===== config.mk =====
export PLATFORM = ihp-sg13g2
export DESIGN_NAME = rsa_keygen_ext_flat
export DESIGN_NICKNAME = d
export VERILOG_FILES = /design/src/rtl/rsa_keygen_ext_if.sv /design/src/rtl/rsa_keygen_ext.sv /design/src/flat_wrapper.sv
export SDC_FILE = /design/constraint.sdc
export NUM_CORES = 1
export LEC_CHECK = 0
export BUFFER_PORTS_ARGS = -buffer_cell sg13g2_buf_2
export CORE_MARGIN = 22
export CORE_UTILIZATION = 60
export CTS_CLUSTER_SIZE = 6
export DETAILED_ROUTE_END_ITERATION = 16
export PLACE_DENSITY = 0.89
export RECOVER_POWER = 100
export SETUP_SLACK_MARGIN = 0.5
export SKIP_LAST_GASP = 1
export SYNTH_ARGS = -nofsm -noshare
export SYNTH_HDL_FRONTEND = slang
export SYNTH_SLANG_ARGS = --single-unit
export TNS_END_PERCENT = 30

===== constraint.sdc =====
create_clock -name clk -period 6.06 [get_ports clk]
set_input_delay 0.606 -clock clk [delete_from_list [all_inputs] [get_ports clk]]
set_output_delay 0.606 -clock clk [all_outputs]
set_load 0.01 [all_outputs]

===== src/rtl/rsa_keygen_ext_if.sv =====
// Request/result bundle between the RSA key generator and its requester.
interface rsa_keygen_ext_if #(
    parameter int WIDTH = 8
);
    logic                   start;
    logic                   mode;
    logic [WIDTH-1:0]       p;
    logic [WIDTH-1:0]       q;
    logic [2*WIDTH-1:0]     e_in;
    logic                   busy;
    logic                   finish;
    logic                   error;
    logic [2*WIDTH-1:0]     n;
    logic [2*WIDTH-1:0]     phi;
    logic [2*WIDTH-1:0]     e;
    logic [2*WIDTH-1:0]     d;

    modport master (
        output start, mode, p, q, e_in,
        input  busy, finish, error, n, phi, e, d
    );

    modport slave (
        input  start, mode, p, q, e_in,
        output busy, finish, error, n, phi, e, d
    );
endinterface


===== src/rtl/rsa_keygen_ext.sv =====
// RSA key generator: n, phi, public exponent e (searched or supplied) and
// private exponent d = e^-1 mod phi via subtractive extended Euclid.
module rsa_keygen_ext #(
    parameter int WIDTH   = 8,
    parameter int E_START = 3,
    parameter int TIMEOUT = 4096
) (
    input  logic              clk,
    input  logic              rst_n,
    rsa_keygen_ext_if.slave   bus
);
    localparam int WW = 2 * WIDTH;
    localparam int TW = WW + 2;
    localparam int CW = $clog2(TIMEOUT + 1);

    localparam logic [WIDTH-1:0] P_MIN     = WIDTH'(2);
    localparam logic [WW-1:0]    ZERO_W    = {WW{1'b0}};
    localparam logic [WW-1:0]    ONE_W     = WW'(1);
    localparam logic [WW-1:0]    THREE_W   = WW'(3);
    localparam logic [WW-1:0]    E_START_W = WW'(E_START);
    localparam logic [CW-1:0]    WD_LAST   = CW'(TIMEOUT - 1);
    localparam logic [CW-1:0]    WD_ONE    = CW'(1);

    typedef enum logic [2:0] {
        S_IDLE    = 3'd0,
        S_CALC    = 3'd1,
        S_CHECK   = 3'd2,
        S_EU_INIT = 3'd3,
        S_EU_STEP = 3'd4,
        S_EVAL    = 3'd5,
        S_NEXT_E  = 3'd6,
        S_DONE    = 3'd7
    } state_t;

    state_t                 state_q, state_d;
    logic [WIDTH-1:0]       p_q, p_d, q_q, q_d;
    logic                   mode_q, mode_d;
    logic [WW-1:0]          e_in_q, e_in_d;
    logic [WW-1:0]          n_q, n_d, phi_q, phi_d, e_q, e_d, d_q, d_d;
    logic [WW-1:0]          cand_q, cand_d, a_q, a_d, b_q, b_d;
    logic signed [TW-1:0]   ta_q, ta_d, tb_q, tb_d;
    logic                   busy_q, busy_d, finish_q, finish_d, err_q, err_d;
    logic [CW-1:0]          wd_q, wd_d;

    logic                   chk_err_s;
    logic                   eval_ok_s;
    logic [WW-1:0]          cand_inc_s;
    logic                   next_over_s;
    logic                   wd_expire_s;
    logic signed [TW-1:0]   ta_fix_s;
    logic [WW-1:0]          p_ext_s, q_ext_s;

    assign p_ext_s     = {{WIDTH{1'b0}}, p_q};
    assign q_ext_s     = {{WIDTH{1'b0}}, q_q};
    // Invalid primes, out-of-range fixed exponent, or no room for a search.
    assign chk_err_s   = (p_q < P_MIN) || (q_q < P_MIN) ||
                         (mode_q ? ((e_in_q < THREE_W) || (e_in_q >= phi_q))
                                 : (E_START_W >= phi_q));
    assign eval_ok_s   = (a_q == ONE_W);
    assign cand_inc_s  = cand_q + ONE_W;
    assign next_over_s = (cand_inc_s >= phi_q);
    assign wd_expire_s = (wd_q >= WD_LAST) && (state_q != S_IDLE) && (state_q != S_DONE);
    // Negative inverse coefficient is folded back into [0, phi).
    assign ta_fix_s    = ta_q + $signed({2'b00, phi_q});

    // State and datapath registers with asynchronous clear.
    always_ff @(posedge clk or negedge rst_n) begin
        if (!rst_n) begin
            state_q  <= S_IDLE;
            p_q      <= {WIDTH{1'b0}};
            q_q      <= {WIDTH{1'b0}};
            mode_q   <= 1'b0;
            e_in_q   <= ZERO_W;
            n_q      <= ZERO_W;
            phi_q    <= ZERO_W;
            e_q      <= ZERO_W;
            d_q      <= ZERO_W;
            cand_q   <= ZERO_W;
            a_q      <= ZERO_W;
            b_q      <= ZERO_W;
            ta_q     <= {TW{1'b0}};
            tb_q     <= {TW{1'b0}};
            busy_q   <= 1'b0;
            finish_q <= 1'b0;
            err_q    <= 1'b0;
            wd_q     <= {CW{1'b0}};
        end else begin
            state_q  <= state_d;
            p_q      <= p_d;
            q_q      <= q_d;
            mode_q   <= mode_d;
            e_in_q   <= e_in_d;
            n_q      <= n_d;
            phi_q    <= phi_d;
            e_q      <= e_d;
            d_q      <= d_d;
            cand_q   <= cand_d;
            a_q      <= a_d;
            b_q      <= b_d;
            ta_q     <= ta_d;
            tb_q     <= tb_d;
            busy_q   <= busy_d;
            finish_q <= finish_d;
            err_q    <= err_d;
            wd_q     <= wd_d;
        end
    end

    // Next-state selection; the watchdog overrides every working state.
    always_comb begin
        state_d = state_q;
        if (wd_expire_s) begin
            state_d = S_DONE;
        end else begin
            case (state_q)
                S_IDLE:    state_d = bus.start ? S_CALC : S_IDLE;
                S_CALC:    state_d = S_CHECK;
                S_CHECK:   state_d = chk_err_s ? S_DONE : S_EU_INIT;
                S_EU_INIT: state_d = S_EU_STEP;
                S_EU_STEP: state_d = (b_q == ZERO_W) ? S_EVAL : S_EU_STEP;
                S_EVAL:    state_d = (eval_ok_s || mode_q) ? S_DONE : S_NEXT_E;
                S_NEXT_E:  state_d = next_over_s ? S_DONE : S_EU_INIT;
                S_DONE:    state_d = S_IDLE;
                default:   state_d = S_IDLE;
            endcase
        end
    end

    // Datapath and output register next values for the current state.
    always_comb begin
        p_d      = p_q;
        q_d      = q_q;
        mode_d   = mode_q;
        e_in_d   = e_in_q;
        n_d      = n_q;
        phi_d    = phi_q;
        e_d      = e_q;
        d_d      = d_q;
        cand_d   = cand_q;
        a_d      = a_q;
        b_d      = b_q;
        ta_d     = ta_q;
        tb_d     = tb_q;
        err_d    = err_q;
        busy_d   = (state_d != S_IDLE) && (state_d != S_DONE);
        finish_d = (state_d == S_DONE);
        wd_d     = (state_q == S_IDLE) ? {CW{1'b0}} : (wd_q + WD_ONE);
        if (wd_expire_s) begin
            err_d = 1'b1;
            e_d   = ZERO_W;
            d_d   = ZERO_W;
        end else begin
            case (state_q)
                S_IDLE: begin
                    if (bus.start) begin
                        p_d    = bus.p;
                        q_d    = bus.q;
                        mode_d = bus.mode;
                        e_in_d = bus.e_in;
                        err_d  = 1'b0;
                        e_d    = ZERO_W;
                        d_d    = ZERO_W;
                    end else begin
                        err_d  = err_q;
                    end
                end
                S_CALC: begin
                    n_d   = p_ext_s * q_ext_s;
                    phi_d = (p_ext_s - ONE_W) * (q_ext_s - ONE_W);
                end
                S_CHECK: begin
                    cand_d = mode_q ? e_in_q : E_START_W;
                    if (chk_err_s) begin
                        err_d = 1'b1;
                    end else begin
                        err_d = 1'b0;
                    end
                end
                S_EU_INIT: begin
                    a_d  = phi_q;
                    ta_d = {TW{1'b0}};
                    b_d  = cand_q;
                    tb_d = {{(TW-1){1'b0}}, 1'b1};
                end
                S_EU_STEP: begin
                    if (b_q == ZERO_W) begin
                        a_d = a_q;
                    end else if (a_q >= b_q) begin
                        a_d  = a_q - b_q;
                        ta_d = ta_q - tb_q;
                    end else begin
                        a_d  = b_q;
                        ta_d = tb_q;
                        b_d  = a_q;
                        tb_d = ta_q;
                    end
                end
                S_EVAL: begin
                    if (eval_ok_s) begin
                        e_d = cand_q;
                        d_d = ta_q[TW-1] ? ta_fix_s[WW-1:0] : ta_q[WW-1:0];
                    end else if (mode_q) begin
                        err_d = 1'b1;
                    end else begin
                        err_d = 1'b0;
                    end
                end
                S_NEXT_E: begin
                    if (next_over_s) begin
                        err_d = 1'b1;
                    end else begin
                        cand_d = cand_inc_s;
                    end
                end
                S_DONE: begin
                    err_d = err_q;
                end
                default: begin
                    err_d = err_q;
                end
            endcase
        end
    end

    assign bus.busy   = busy_q;
    assign bus.finish = finish_q;
    assign bus.error  = err_q;
    assign bus.n      = n_q;
    assign bus.phi    = phi_q;
    assign bus.e      = e_q;
    assign bus.d      = d_q;
endmodule


===== src/flat_wrapper.sv =====
// flat-port wrapper written by rule: the top's interface ports become plain ports
module rsa_keygen_ext_flat 
#(
    parameter int WIDTH   = 8,
    parameter int E_START = 3,
    parameter int TIMEOUT = 4096
)
  (clk, rst_n, bus_start, bus_mode, bus_p, bus_q, bus_e_in, bus_busy, bus_finish, bus_error, bus_n, bus_phi, bus_e, bus_d);
  rsa_keygen_ext_if #(.WIDTH(WIDTH)) bus_i ();
  input  logic clk;
  input  logic rst_n;
  input wire logic [$bits(bus_i.start)-1:0] bus_start;
  input wire logic [$bits(bus_i.mode)-1:0] bus_mode;
  input wire logic [$bits(bus_i.p)-1:0] bus_p;
  input wire logic [$bits(bus_i.q)-1:0] bus_q;
  input wire logic [$bits(bus_i.e_in)-1:0] bus_e_in;
  output wire logic [$bits(bus_i.busy)-1:0] bus_busy;
  output wire logic [$bits(bus_i.finish)-1:0] bus_finish;
  output wire logic [$bits(bus_i.error)-1:0] bus_error;
  output wire logic [$bits(bus_i.n)-1:0] bus_n;
  output wire logic [$bits(bus_i.phi)-1:0] bus_phi;
  output wire logic [$bits(bus_i.e)-1:0] bus_e;
  output wire logic [$bits(bus_i.d)-1:0] bus_d;
  assign bus_i.start = bus_start;
  assign bus_i.mode = bus_mode;
  assign bus_i.p = bus_p;
  assign bus_i.q = bus_q;
  assign bus_i.e_in = bus_e_in;
  assign bus_busy = bus_i.busy;
  assign bus_finish = bus_i.finish;
  assign bus_error = bus_i.error;
  assign bus_n = bus_i.n;
  assign bus_phi = bus_i.phi;
  assign bus_e = bus_i.e;
  assign bus_d = bus_i.d;
  rsa_keygen_ext #(.WIDTH(WIDTH), .E_START(E_START), .TIMEOUT(TIMEOUT)) u_core (.clk(clk), .rst_n(rst_n), .bus(bus_i));
endmodule

Word level (Yosys, flattened, before mapping)
Index checks and enable logic that the tools add are counted.
Cells by class
  add/subtract/negate cells: 7
  multipliers: 2
  $lt $le $gt $ge: 8
  eq/ne operators: 18
  muxes and demuxes: 39
  bitwise logic cells: 1
  reductions and logical operators: 22
Operators by type and width (number)
  16-bit 2-to-1 mux: 12
  16-bit one-hot mux with 2 select lines: 5
  18-bit 2-to-1 mux: 4
  18-bit one-hot mux with 2 select lines: 2
  16-bit greater-or-equal comparator: 3
  3-bit one-hot mux with 8 select lines: 1
  18-bit subtractor: 1
  8-bit by 1-bit subtractor with 9-bit output, second input constant: 2
  16-bit by 1-bit adder with 16-bit output, second input constant: 1
  16-bit adder: 1
  16-bit by 1-bit equality test with 1-bit output, second input constant: 1
  2-bit by 16-bit greater-or-equal comparator with 1-bit output, first input constant: 1
  16-bit logical NOT: 1
  16-bit by 2-bit less-than comparator with 1-bit output, second input constant: 1
  8-bit by 2-bit less-than comparator with 1-bit output, second input constant: 2
  16-bit by 16-bit multiplier with 16-bit output: 1
  8-bit by 8-bit multiplier with 16-bit output: 1
  16-bit subtractor: 1
  3-bit equality test, second input constant: 5
  13-bit by 1-bit adder with 13-bit output, second input constant: 1
  13-bit by 12-bit greater-or-equal comparator with 1-bit output, second input constant: 1
  13-bit 2-to-1 mux: 1
  3-bit AND reduction: 4
  1-bit 2-to-1 mux: 10
  17 further kinds: 34
Word-level totals
  register bits after elaboration: 200
  input bits: 36
  output and inout port bits: 67
  word-level logic and storage cells: 115

Depth between registers and ports, before layout
Gate-level depths: netlist (run 1).
  word-level depth: 9
  gate-level depth with buffers: 30
  gate-level depth less buffers: 20

Least setup slack after synthesis (run 1)
Ideal clock, no wire load.
  path type: register -> register
  start: register u_core.q_q[3]
  end: register u_core.phi_q[15], in the netlist u_core.bus.phi[15]
  library setup time: 0.129 ns
  arrival: 3.180 ns
  data required time: 5.931 ns
  slack: 2.751 ns
  cell stages (with the launch flop): 28
  buffers on the path: 7
  clock period less this slack: 3.309 ns
  path through: dfrbpq_1 > buf_4 > buf_8 > nor4_2 > buf_4 > buf_8 > xnor2_1 > buf_4 > a22oi_1 > a22oi_1 > mux2_1 > buf_1 > a221oi_1 > a21oi_1 > xnor2_1 > a221oi_1 > nand2_1 > xnor2_1 > xnor2_1 > xor2_1 > a21o_1 > buf_2 > a21oi_1 > a21oi_2 > a221oi_1 > a21oi_2 > xor2_1 > o21ai_1
On the way
  longest elaborated chain between the ends: 2
Ends and longest elaborated chain
  start: declaration: RTL line rsa_keygen_ext.sv:36  | logic [WIDTH-1:0] p_q, p_d, q_q, q_d;
  start signal: assignment: RTL line rsa_keygen_ext.sv:71  | q_q <= {WIDTH{1'b0}};
  start signal: assignment: RTL line rsa_keygen_ext.sv:90  | q_q <= q_d;
  8-bit by 1-bit subtractor with 9-bit output: RTL line rsa_keygen_ext.sv:169  | phi_d = (p_ext_s - ONE_W) * (q_ext_s - ONE_W);
  16-bit by 16-bit multiplier with 16-bit output: RTL line rsa_keygen_ext.sv:169
  end signal: assignment: RTL line rsa_keygen_ext.sv:94  | phi_q <= phi_d;
  end: declaration: RTL line rsa_keygen_ext.sv:39  | logic [WW-1:0] n_q, n_d, phi_q, phi_d, e_q, e_d, d_q, d_d;
No other way between the ends.
A chain may end at the register's enable or synchronous reset.

Worst setup path in the final report (run 1)
  start: register u_core.p_q[1]
  end: register u_core.phi_q[15], in the netlist u_core.bus.phi[15]
On the way
  longest elaborated chain between the ends: 2
Ends and longest elaborated chain
  start: declaration: RTL line rsa_keygen_ext.sv:36
  start signal: assignment: RTL line rsa_keygen_ext.sv:70  | p_q <= {WIDTH{1'b0}};
  start signal: assignment: RTL line rsa_keygen_ext.sv:89  | p_q <= p_d;
  8-bit by 1-bit subtractor with 9-bit output: RTL line rsa_keygen_ext.sv:169
  16-bit by 16-bit multiplier with 16-bit output: RTL line rsa_keygen_ext.sv:169
No other way between the ends.

==> load_flow_metrics.sql, run 1 <==
INSERT INTO impl_metrics (metric_group, metric, value, unit) VALUES
('floorplan', 'io_pins', '103', ''),
('final_layout', 'area_delta_synth_final', '1.93', '%'),
('placement', 'gp_routability_congestion', '0.648', ''),
('yosys', 'synth_most_common_cell', 'o21ai_1', ''),
('timing', 'maxClockFrequency', '205', 'MHz'),
('yosys', 'synth_simple_gate_area_frac', '0.267', ''),
('run_status', 'outcome', 'complete, but fails checks', ''),
('drt', 'drt.antenna.violating_nets', '0', ''),
('critical_path', 'required_time_at_the_worst_slack_endpoint', '6.32', 'ns'),
('global_routing', 'first_global_vias', '21600', ''),
('yosys', 'netlist_top_cells_area', 'dfrbpq_1 (25%), xnor2_1 (9.1%), o21ai_1 (8.4%), nand2_1 (6.6%), a21oi_1 (5.8%)', ''),
('clock_tree', 'ctsHtreeMaxLevel', '5', ''),
('critical_path', 'max_stage_delay', '0.54', 'ns'),
('critical_path', 'cell_with_the_most_instances_on_the_worst_path', 'o21ai_1', ''),
('floorplan', 'die_height', '298', 'um'),
('drt', 'avg_vias_per_cell', '7.51', ''),
('timing', 'layout_worst_path_cycle_share', '0.807', ''),
('worst_hold_path', 'worstHoldPathType', 'flip-flop to flip-flop', ''),
('yosys', 'yosys.cell_types.count', '36', ''),
('run', 'max_cap_viol_count', '0', ''),
('critical_path', 'path_delay_family', 'compound AO/OA/AOI/OAI gates', ''),
('placement', 'place.port_buffers', '102', ''),
('floorplan', 'dieArea', '89000', 'um2'),
('clock_tree', 'cts_hold_buffers', '0', ''),
('run_status', 'violations', 'max-fanout violations', ''),
('clock_tree', 'clock_path_buffers', '3', ''),
('drt', 'drtIter0Drc', '2684', ''),
('timing', 'timing.setup.tns', '0', 'ns'),
('timing', 'max_slew.worst_pin.slew', '0.641', 'ns'),
('final_layout', 'post_route_cells_drive_above_1_share', '0.0315', ''),
('drt', 'route.detailed.drc', '0', ''),
('clock_tree', 'clock_sink_count', '200', ''),
('yosys', 'synth.top_cells.by_count', 'o21ai_1 (360), nand2_1 (351), buf_1 (298)', ''),
('yosys', 'synth.largest_area_cell', 'dfrbpq_1', ''),
('timing', 'setup_viol', '0', ''),
('critical_path', 'critical_path_depth', '21', ''),
('drt', 'totalWireLength', '94500', 'um'),
('floorplan', 'floorplan_core_area', '64300', 'um2'),
('critical_path', 'crit_path_cell_trace', 'buf_1, nor3_1, xnor2_1, a221oi_1, o21ai_1, a21oi_1, o21ai_1, and3_1, o21ai_1, a221oi_1, nand3_1, a22oi_1, nand4_1, a21oi_2, o21ai_1, a21oi_1, a21oi_1, a221oi_1, a21oi_2, xor2_1, o21ai_1', ''),
('critical_path', 'critical-path-slowest-cell', 'nor3_1', ''),
('yosys', 'synth_comb_area_leader', 'simple AND/OR/NAND/NOR gates', ''),
('drt', 'routed-via-count', '24100', ''),
('yosys', 'post_syn_area_per_cell', '12.1', 'um2'),
('placement', 'place_inst', '3147', ''),
('yosys', 'yosys.area_share.xor_xnor', '0.116', ''),
('timing', 'drv_fanout', '1', ''),
('yosys', 'synth_sequential_area_ratio', '0.253', ''),
('floorplan', 'floorplan.initialDensity', '0.603', ''),
('final_layout', 'nNetsFinal', '3234', ''),
('yosys', 'mappedNetlistArea', '38800', 'um2'),
('yosys', 'yosys_most_used_dff', 'dfrbpq_1', ''),
('clock_tree', 'clock_tree.root_cell', 'buf_8', ''),
('timing', 'rsz_0062_raised_after_global_routing', 'no', ''),
('yosys', 'synthMuxAreaShare', '0.0305', ''),
('yosys', 'synth.net_count', '3233', ''),
('clock_tree', 'cts_post_setup_buffers_inserted', '0', ''),
('floorplan', 'die_x', '298', 'um'),
('worst_hold_path', 'min_path_cells', '2', ''),
('critical_path', 'timing.critical_path.to_type', 'flip-flop', ''),
('timing', 'hold_viol_final', '0', ''),
('critical_path', 'ff2ff_path_depth', '21', ''),
('timing', 'worst_clock_skew', '0.0178', 'ns'),
('global_routing', 'grt_first_pass_wirelength', '147000', 'um'),
('floorplan', 'floorplan.tapcells', '0', ''),
('yosys', 'synth_top_area_frac', '0.253', ''),
('timing', 'worst_slew_margin_rel', '0.745', ''),
('final_layout', 'final_cells', '3204', ''),
('critical_path', 'path_max_fanout', '8', ''),
('drt', 'detail_route.first_pass.iterations', '5', ''),
('global_routing', 'initial_antenna_violation_count', '0', ''),
('clock_tree', 'clock_tree_from_tritoncts', 'done', '');
flip-flops by register name, indices dropped and copies added (netlist names):
signal,flops
u_core.ta_q,18
u_core.tb_q,18
u_core.a_q,16
u_core.b_q,16
u_core.bus.d,16
u_core.bus.e,16
u_core.bus.n,16
u_core.bus.phi,16
u_core.cand_q,16
u_core.e_in_q,16
u_core.wd_q,13
u_core.p_q,8
u_core.q_q,8
u_core.state_q,3
u_core.bus.busy,1
u_core.bus.error,1
u_core.bus.finish,1
u_core.mode_q,1
cell type report:
| type | count | area (um2) |
|---|---|---|
| clock buffers | 49 | 1500 |
| inverters | 152 | 827 |
| repair buffers | 351 | 2610 |
| multi-input cells | 2444 | 24800 |
| flip-flops and latches | 200 | 9800 |
| clock inverters | 8 | 43.5 |
| fillers | 3354 | 24800 |
placed cells by master, fill, tap and decap left out, types with 87 or more instances in the layout:
master	synthesis	layout
nand2_1	351	351
inv_1	152	160
nor2_1	284	284
dfrbpq_1	200	200
o21ai_1	360	360
a22oi_1	118	118
a21oi_1	250	253
buf_1	298	317
nand3_1	87	87
xnor2_1	242	242
metrics by stage:
step / hold WS, ns / setup WS, ns / instance area (um2)
2_1_floorplan: 0.270 / 2.75 / 38800
3_3_place_gp: 0.271 / 1.87 / 38100
3_5_place_dp: 0.275 / 1.55 / 38100
4_1_cts: 0.284 / 1.47 / 39700
5_1_grt: 0.291 / 1.01 / 39500
6_report: 0.279 / 1.17 / 39500
worst reg2reg max path, stage by stage, from the launching register on:
cell and delay (ns):
dfrbpq_1 0.24, buf_1 0.18, nor3_1 0.54, xnor2_1 0.51, a221oi_1 0.22, o21ai_1 0.32, a21oi_1 0.19, o21ai_1 0.22
and3_1 0.21, o21ai_1 0.13, a221oi_1 0.38, nand3_1 0.29, a22oi_1 0.13, nand4_1 0.21, a21oi_2 0.10, o21ai_1 0.11
a21oi_1 0.17, a21oi_1 0.15, a221oi_1 0.21, a21oi_2 0.06, xor2_1 0.11, o21ai_1 0.08
kinds of logic after synthesis:
logic type	after synthesis
AND/OR/NAND/NOR	1203
XOR/XNOR	310
multiplexers	64
AO/OA/AOI/OAI	867
flip-flops	200
buffers and inverters	553
layer usage:
layer,wire (um),part of all wire,GRT usage
Metal5,892,0.0094,0.000657
Metal4,12800,0.14,0.0191
Metal3,37700,0.40,0.195
Metal2,43000,0.46,0.348
final timing paths:
kind,startpoint,to,slack [ns]
max,u_core.p_q[1],u_core.bus.phi[15],1.17
min,u_core.bus.d[10],u_core.bus.d[10],0.28
max reg2reg,u_core.p_q[1],u_core.bus.phi[15],1.17
min reg2reg,u_core.bus.d[10],u_core.bus.d[10],0.28
max in group asynchronous,rst_n,u_core.bus.d[13],4.05
min in group asynchronous,rst_n,u_core.bus.n[6],0.50
Power of run 1 is not shown: default switching activity piles up to over one toggle a cycle in this logic, so the estimate is an artifact.
==> run 2: changes to the inputs <==
--- a/config.mk
+++ b/config.mk
@@ -5,12 +5,13 @@
 export SDC_FILE = /design/constraint.sdc
 export NUM_CORES = 1
 export LEC_CHECK = 0
+export ABC_AREA = 1
 export BUFFER_PORTS_ARGS = -buffer_cell sg13g2_buf_2
 export CORE_MARGIN = 22
 export CORE_UTILIZATION = 60
 export CTS_CLUSTER_SIZE = 6
 export DETAILED_ROUTE_END_ITERATION = 16
-export PLACE_DENSITY = 0.89
+export PLACE_DENSITY = 0.91
 export RECOVER_POWER = 100
 export SETUP_SLACK_MARGIN = 0.5
 export SKIP_LAST_GASP = 1
==> constraint.sdc (replaced) <==
create_clock -name clk -period 4.7 [get_ports clk]
set_input_delay 0.47 -clock clk [delete_from_list [all_inputs] [get_ports clk]]
set_output_delay 0.47 -clock clk [all_outputs]
set_load 0.01 [all_outputs]
==> run 2 against run 1 <==
- the flow still finishes with violations (max-fanout violations)
- cell count shrank 13%
- largest cell class unchanged
- clock skew shrank 0.0065 ns
- highest routed layer unchanged
- critical endpoint unchanged
- flip-flop and latch count is the same
- cell area shrank 16%
==> load_flow_metrics.sql, run 2 <==
INSERT INTO impl_metrics (metric_group, metric, value, unit) VALUES
('drt', 'totalWireLength', '67100', 'um'),
('critical_path', 'required_time_at_the_worst_slack_endpoint', '4.95', 'ns'),
('drt', 'metal2Wirelength', '34700', 'um'),
('timing', 'timing.final.crit_period', '3.89', 'ns'),
('drt', 'metal4_length', '8470', 'um'),
('yosys', 'synth.top_cells.by_count', 'nand2_1 (517), inv_1 (341), nor2_1 (275)', ''),
('timing', 'fin_hold_ws', '0.268', 'ns'),
('timing', 'setup_viol', '0', ''),
('clock_tree', 'ctsHtreeMaxLevel', '5', ''),
('clock_tree', 'post_cts.resized_instances', '0', ''),
('floorplan', 'floorplan.tapcells', '0', ''),
('floorplan', 'dieArea', '73900', 'um2'),
('critical_path', 'path_delay_family', 'simple AND/OR/NAND/NOR gates', ''),
('global_routing', 'grtUsageTotal', '0.118', ''),
('clock_tree', 'cts_hold_buffers', '0', ''),
('floorplan', 'die_height', '272', 'um'),
('pwr', 'comb_power_share', '0.010', ''),
('run_status', 'outcome', 'complete, but fails checks', ''),
('final_layout', 'area_delta_synth_final', '6.43', '%'),
('final_layout', 'most-common-layout-cells', 'nand2_1 (524), inv_1 (349), nor2_1 (276)', ''),
('timing', 'timing.setup.tns', '0', 'ns'),
('final_layout', 'post_route_cells_drive_above_1_share', '0.0521', ''),
('clock_tree', 'cts_post_setup_buffers_inserted', '0', ''),
('timing', 'worst_clock_skew', '0.0113', 'ns'),
('yosys', 'netlist_top_cells_area', 'dfrbpq_1 (31%), nand2_1 (12%), xnor2_1 (8.4%), o21ai_1 (6.9%), nor2_1 (6.4%)', ''),
('final_layout', 'largest_registers', 'u_core.ta_q (18), u_core.tb_q (18)', ''),
('yosys', 'synth.net_count', '2680', ''),
('clock_tree', 'clk_transition_reported_paths', '0.03', 'ns'),
('clock_tree', 'clock_path_buffers', '3', ''),
('placement', 'dp_worst_setup_slack', '1.09', 'ns'),
('pwr', 'p_sw', '591', 'uW'),
('placement', 'gp_routability_congestion', '0.521', ''),
('timing', 'setup_slack_of_the_critical_path_after_layout', '0.810', 'ns'),
('yosys', 'synth_most_common_cell', 'nand2_1', ''),
('timing', 'hold_viol_final', '0', ''),
('pwr', 'share_clk_of_total_power', '0.414', ''),
('final_layout', 'antenna_cells_inserted', '0', ''),
('critical_path', 'max_stage_delay', '0.25', 'ns'),
('final_layout', 'seq_area', '9800', 'um2'),
('pwr', 'peakVddDrop', '2930', 'uV'),
('drt', 'wire_per_inst', '24.1', 'um'),
('pwr', 'seq_power_share', '0.576', ''),
('global_routing', 'first_global_vias', '16700', ''),
('floorplan', 'floorplan.initialDensity', '0.604', ''),
('yosys', 'synth_sequential_area_ratio', '0.315', ''),
('drt', 'metal3_wirelength', '23800', 'um'),
('final_layout', 'mostFrequentLayoutCell', 'nand2_1', ''),
('yosys', 'yosys_register_bits', '200', ''),
('yosys', 'synth.largest_area_cell', 'dfrbpq_1', ''),
('drt', 'drt.antenna.violating_nets', '0', ''),
('yosys', 'synth_top_area_frac', '0.315', ''),
('timing', 'rsz_0062_raised_after_global_routing', 'no', ''),
('yosys', 'mappedNetlistArea', '31100', 'um2'),
('global_routing', 'grt.overflow.total', '0', ''),
('clock_tree', 'cts_inserted_buffers', '49', ''),
('run', 'max_cap_viol_count', '0', ''),
('critical_path', 'worst-path-buf-inv', '2', ''),
('drt', 'drtIter0Drc', '1514', ''),
('pwr', 'swShare', '0.155', ''),
('critical_path', 'timing.critical_path.from_type', 'flip-flop', ''),
('timing', 'layout_worst_path_cycle_share', '0.828', ''),
('clock_tree', 'clock_tree.root_cell', 'buf_8', ''),
('yosys', 'synthesis.yosys.warnings', '1', ''),
('pwr', 'power_leakage', '1350', 'nW'),
('worst_hold_path', 'worstHoldPathType', 'primary input to flip-flop', ''),
('placement', 'post-dp-hpwl', '53100', 'um'),
('timing', 'worst_slew_margin_rel', '0.824', ''),
('floorplan', 'core.rowCount', '60', ''),
('yosys', 'yosys.cell_types.count', '34', ''),
('timing', 'maxClockFrequency', '257', 'MHz'),
('critical_path', 'timing.critical_path.arrival', '4.14', 'ns'),
('critical_path', 'path_max_fanout', '6', ''),
('drt', 'route.detailed.drc', '0', ''),
('clock_tree', 'clock_sink_count', '200', ''),
('yosys', 'post_syn_area_per_cell', '11.8', 'um2'),
('critical_path', 'cell_with_the_most_instances_on_the_worst_path', 'nand2_1', ''),
('drt', 'avg_vias_per_cell', '6.45', ''),
('floorplan', 'die_x', '272', 'um'),
('timing', 'max_slew.worst_pin.slew', '0.440', 'ns'),
('critical_path', 'critical-path-slowest-cell', 'nor2_1', ''),
('run_status', 'violations', 'max-fanout violations', ''),
('global_routing', 'grt_start_max_net_pins', '17', ''),
('final_layout', 'multiInputGateArea', '18100', 'um2'),
('critical_path', 'timing.critical_path.to_type', 'flip-flop', ''),
('floorplan', 'io_pins', '103', ''),
('clock_tree', 'clock_latency', '0.38', 'ns'),
('clock_tree', 'clock_tree_from_tritoncts', 'done', ''),
('pwr', 'internal_power', '3.23', 'mW'),
('timing', 'drv_fanout', '1', ''),
('critical_path', 'timing_worst_setup_path_type', 'flip-flop to flip-flop', ''),
('floorplan', 'floorplan_core_area', '51600', 'um2'),
('placement', 'place.port_buffers', '102', ''),
('final_layout', 'nNetsFinal', '2814', ''),
('final_layout', 'layout.filler_cells', '2659', ''),
('yosys', 'post_synth_inst_count', '2644', ''),
('yosys', 'yosys_most_used_dff', 'dfrbpq_1', ''),
('timing', 'final_max_slew_viol_count', '0', ''),
('drt', 'routed-via-count', '17900', ''),
('pwr', 'p_per_area', '115', 'nW/um2'),
('global_routing', 'initial_antenna_violation_count', '0', ''),
('drt', 'detail_route.first_pass.iterations', '7', ''),
('global_routing', 'grt_first_pass_wirelength', '106000', 'um');
==> run 2: cell count changes in the layout (fill, tap and decap cells not counted), sizes merged, moves of 49 or more <==
cell / delta
or2: -49
nor3: -58
xnor2: -61
inv: +200
mux2: -53
nand2: +204
a221oi: -69
buf: -124
a22oi: -69
o21ai: -124
==> run 2: final timing paths <==
check	startpoint	slack (ns)	endpoint	depth (start not counted)
max in group asynchronous	rst_n	2.98	u_core.e_in_q[6]	6
worst max register to register	u_core.q_q[1]	0.81	u_core.bus.phi[15]	33
worst max-delay path	u_core.q_q[1]	0.81	u_core.bus.phi[15]	33
worst min register to register	u_core.wd_q[0]	0.27	u_core.wd_q[0]	1
min in group asynchronous	rst_n	0.41	u_core.wd_q[6]	1
worst min-delay path	bus_p[6]	0.27	u_core.p_q[6]	3
==> run 2: per-stage QoR <==
stage | total power [mW] | cell area [um2] | utilization | std cells
floorplan | 2.22 | 31100 | - | 2644
global placement | 2.26 | 31800 | 0.615 | 2727
detailed placement | 2.26 | 31800 | 0.615 | 2727
CTS | 3.82 | 33300 | 0.645 | 2784
global route | 3.89 | 33200 | 0.642 | 2784
finish | 3.82 | 33200 | 0.642 | 2784
==> run 2: cell families after synthesis <==
kind of cell / Yosys count / share of synthesized area
buffers and inverters: 496 / 0.102
multiplexers: 10 / 0.00583
XOR/XNOR: 279 / 0.130
AND/OR/NAND/NOR: 1147 / 0.293
AO/OA/AOI/OAI: 512 / 0.154
flip-flops: 200 / 0.315
==> run 2: worst min-delay path, stage by stage <==
cell     delay (ns)
buf_2          0.06
nor2_1         0.06
a21oi_1        0.03
==> run 2: final cells by class <==
type | instances | share of cell area
multi-input combinational | 1948 | 0.547
clock inverter | 8 | 0.00131
inverter | 352 | 0.0591
timing repair buffer | 227 | 0.0516
clock buffer | 49 | 0.0454
sequential | 200 | 0.296
==> run 2: power by group through the flow <==
stage / Combinational (mW) / Clock, mW / Sequential (mW)
after floorplan: 0.000281 / 0 / 2.22
after global placement: 0.0364 / 0 / 2.22
after detailed placement: 0.0376 / 0 / 2.22
after CTS: 0.0381 / 1.58 / 2.20
after global routing: 0.0414 / 1.65 / 2.20
final: 0.0383 / 1.58 / 2.20
==> run 2: metal layers <==
layer   GRT usage  vias to the layer above  share of wire
Metal2      0.323                     8031           0.52
Metal5          0                        -         0.0014
Metal4     0.0218                       20           0.13
Metal1          -                     8754              -
Metal3      0.150                     1143           0.36
Note: power is estimated with default switching activity, not from simulation.
==> run 3: changes to the inputs <==
==> constraint.sdc (replaced) <==
create_clock -name clk -period 3.66 [get_ports clk]
set_input_delay 0.366 -clock clk [delete_from_list [all_inputs] [get_ports clk]]
set_output_delay 0.366 -clock clk [all_outputs]
set_load 0.01 [all_outputs]
==> run 3 against run 2 <==
- the flow finishes with violations (max-fanout violations, negative setup slack)
- first-iteration DRC count is 49% higher
- clock-buffer cell count stayed put
- fmax fell by 1.1%
- setup slack got worse by 1.1 ns
- cell count up 9.3%
- power rose by 29%
- global-route usage up 1.1 points
- cell area is 7.7% higher
- largest cell class unchanged
==> load_flow_metrics.sql, run 3 (same netlist as run 2, synthesis figures left out) <==
INSERT INTO impl_metrics (metric_group, metric, value, unit) VALUES
('run_status', 'outcome', 'complete, but fails checks', ''),
('run_status', 'violations', 'max-fanout violations, negative setup slack', ''),
('global_routing', 'grt.overflow.total', '0', ''),
('placement', 'place_inst', '2741', ''),
('placement', 'post-dp-hpwl', '53100', 'um'),
('timing', 'hold_viol_final', '0', ''),
('clock_tree', 'clock_tree.root_cell', 'buf_8', ''),
('final_layout', 'post_route_cells_drive_above_1_share', '0.105', ''),
('final_layout', 'largest_registers', 'u_core.ta_q (18), u_core.tb_q (18)', ''),
('placement', 'gp_routability_congestion', '0.531', ''),
('critical_path', 'timing_worst_setup_path_type', 'flip-flop to flip-flop', ''),
('timing', 'worst_slew_margin_rel', '0.850', ''),
('clock_tree', 'clock_latency', '0.38', 'ns'),
('drt', 'wire_per_inst', '26.9', 'um'),
('floorplan', 'io_pins', '103', ''),
('critical_path', 'timing.critical_path.from_type', 'flip-flop', ''),
('critical_path', 'timing.critical_path.arrival', '4.18', 'ns'),
('critical_path', 'timing.critical_path.to_type', 'flip-flop', ''),
('global_routing', 'grt_first_pass_wirelength', '115000', 'um'),
('pwr', 'pnr_total_power', '4.91', 'mW'),
('drt', 'drtIter0Drc', '2256', ''),
('floorplan', 'die_x', '272', 'um'),
('final_layout', 'layout.filler_cells', '2328', ''),
('global_routing', 'grtUsageTotal', '0.129', ''),
('timing', 'timing.final.crit_period', '3.93', 'ns'),
('critical_path', 'critical-path-slowest-cell', 'dfrbpq_2', ''),
('timing', 'worst_clock_skew', '0.0124', 'ns'),
('final_layout', 'most-common-layout-cells', 'nand2_1 (479), buf_1 (398), inv_1 (343)', ''),
('global_routing', 'initial_antenna_violation_count', '0', ''),
('clock_tree', 'clock_path_buffers', '3', ''),
('final_layout', 'final_cells', '3042', ''),
('floorplan', 'dieArea', '73900', 'um2'),
('placement', 'place.port_buffers', '102', ''),
('drt', 'detail_route.first_pass.iterations', '5', ''),
('clock_tree', 'cts_hold_buffers', '0', ''),
('pwr', 'peakVddDrop', '5240', 'uV'),
('clock_tree', 'clk_transition_reported_paths', '0.03', 'ns'),
('floorplan', 'floorplan.initialDensity', '0.604', ''),
('timing', 'rsz_0062_raised_after_global_routing', 'yes', ''),
('clock_tree', 'ctsHtreeMaxLevel', '5', ''),
('global_routing', 'grt_start_max_net_pins', '17', ''),
('timing', 'drv_fanout', '1', ''),
('floorplan', 'floorplan_core_area', '51600', 'um2'),
('drt', 'drt.antenna.violating_nets', '0', ''),
('timing', 'setup_slack_of_the_critical_path_after_layout', '-0.275', 'ns'),
('final_layout', 'mostFrequentLayoutCell', 'nand2_1', ''),
('drt', 'totalWireLength', '82000', 'um'),
('floorplan', 'floorplan.tapcells', '0', ''),
('timing', 'max_slew.worst_pin.slew', '0.376', 'ns'),
('floorplan', 'die_height', '272', 'um'),
('clock_tree', 'cts_inserted_buffers', '49', ''),
('clock_tree', 'clock_sink_count', '200', ''),
('final_layout', 'area_delta_synth_final', '14.7', '%'),
('global_routing', 'first_global_vias', '17600', ''),
('drt', 'route.detailed.drc', '0', ''),
('timing', 'final_max_slew_viol_count', '0', ''),
('pwr', 'p_per_area', '138', 'nW/um2'),
('critical_path', 'reg2reg_slack', '-0.27', 'ns'),
('timing', 'maxClockFrequency', '254', 'MHz'),
('critical_path', 'cell_with_the_most_instances_on_the_worst_path', 'buf_1', ''),
('drt', 'routed-via-count', '20600', ''),
('pwr', 'power_leakage', '1260', 'nW'),
('critical_path', 'required_time_at_the_worst_slack_endpoint', '3.91', 'ns'),
('worst_hold_path', 'worstHoldPathType', 'primary input to flip-flop', ''),
('run', 'max_cap_viol_count', '0', ''),
('clock_tree', 'clock_tree_from_tritoncts', 'done', ''),
('critical_path', 'max_stage_delay', '0.20', 'ns'),
('final_layout', 'nNetsFinal', '3072', ''),
('floorplan', 'core.rowCount', '60', ''),
('timing', 'layout_worst_path_cycle_share', '1.08', ''),
('drt', 'avg_vias_per_cell', '6.78', ''),
('timing', 'setup_viol', '8', ''),
('critical_path', 'path_max_fanout', '4', ''),
('final_layout', 'antenna_cells_inserted', '0', '');
[run 3: cell types whose count changed in the layout (fill, tap and decap cells not counted), sizes merged]
cell  delta
buf    +258
[run 3: cell type report]
cell class / instances / area (um2) / share of cell area
sequential: 200 / 9820 / 0.275
clock inverter: 8 / 43.5 / 0.00122
timing repair buffer: 485 / 3810 / 0.107
inverter: 352 / 1980 / 0.0555
clock buffer: 49 / 1500 / 0.0421
multi-input combinational: 1948 / 18500 / 0.519
[run 3: where the power goes]
group          total, mW  switching (mW)  internal (mW)
logic             0.0492          0.0347         0.0141
clock network       2.03           0.728           1.31
registers           2.83               0           2.83
[run 3: worst max-delay path: cells and delay by family (launching register included)]
kind	cells	cell delay [ns]
AO/OA/AOI/OAI	1	0.03
flip-flops	1	0.20
AND/OR/NAND/NOR	8	0.79
buffers and inverters	37	2.80
[run 3: path summary, 6_finish.rpt]
check | startpoint | end | cells past startpoint
worst min register to register | u_core.wd_q[0] | u_core.wd_q[0] | 1
worst min-delay path | bus_q[6] | u_core.q_q[6] | 3
max in group asynchronous | rst_n | u_core.p_q[2] | 5
worst max register to register | u_core.q_q[3] | u_core.bus.busy | 46
min in group asynchronous | rst_n | u_core.b_q[1] | 2
worst max-delay path | u_core.q_q[3] | u_core.bus.busy | 46
[run 3: metrics by stage]
step                hold WS (ns)   util  setup slack, ns  TNS, ns  cell area [um2]
CTS                        0.142  0.669            0.435        0            34500
detailed placement         0.264  0.618            0.125        0            31900
global route               0.139  0.692           -0.296    -2.21            35700
global placement           0.256  0.618            0.311        0            31900
floorplan                  0.246      -            0.567        0            31100
finish                     0.165  0.692           -0.275   -0.859            35700
[run 3: per-layer routing]
metal   wire length [um]  global-route usage  vias up
Metal2             38800               0.347     9243
Metal3             27400               0.160     2007
Metal4             15400              0.0337       73
Metal5               386                   0        -
Metal1                 -                   -     9291
[run 3: what timing repair did]
item                       in CTS  in global routing
setup endpoints to repair      94                131
setup buffers                 126                118
resized for setup              53                140
pin swaps                      54                 95
hold endpoints to repair        0                  0
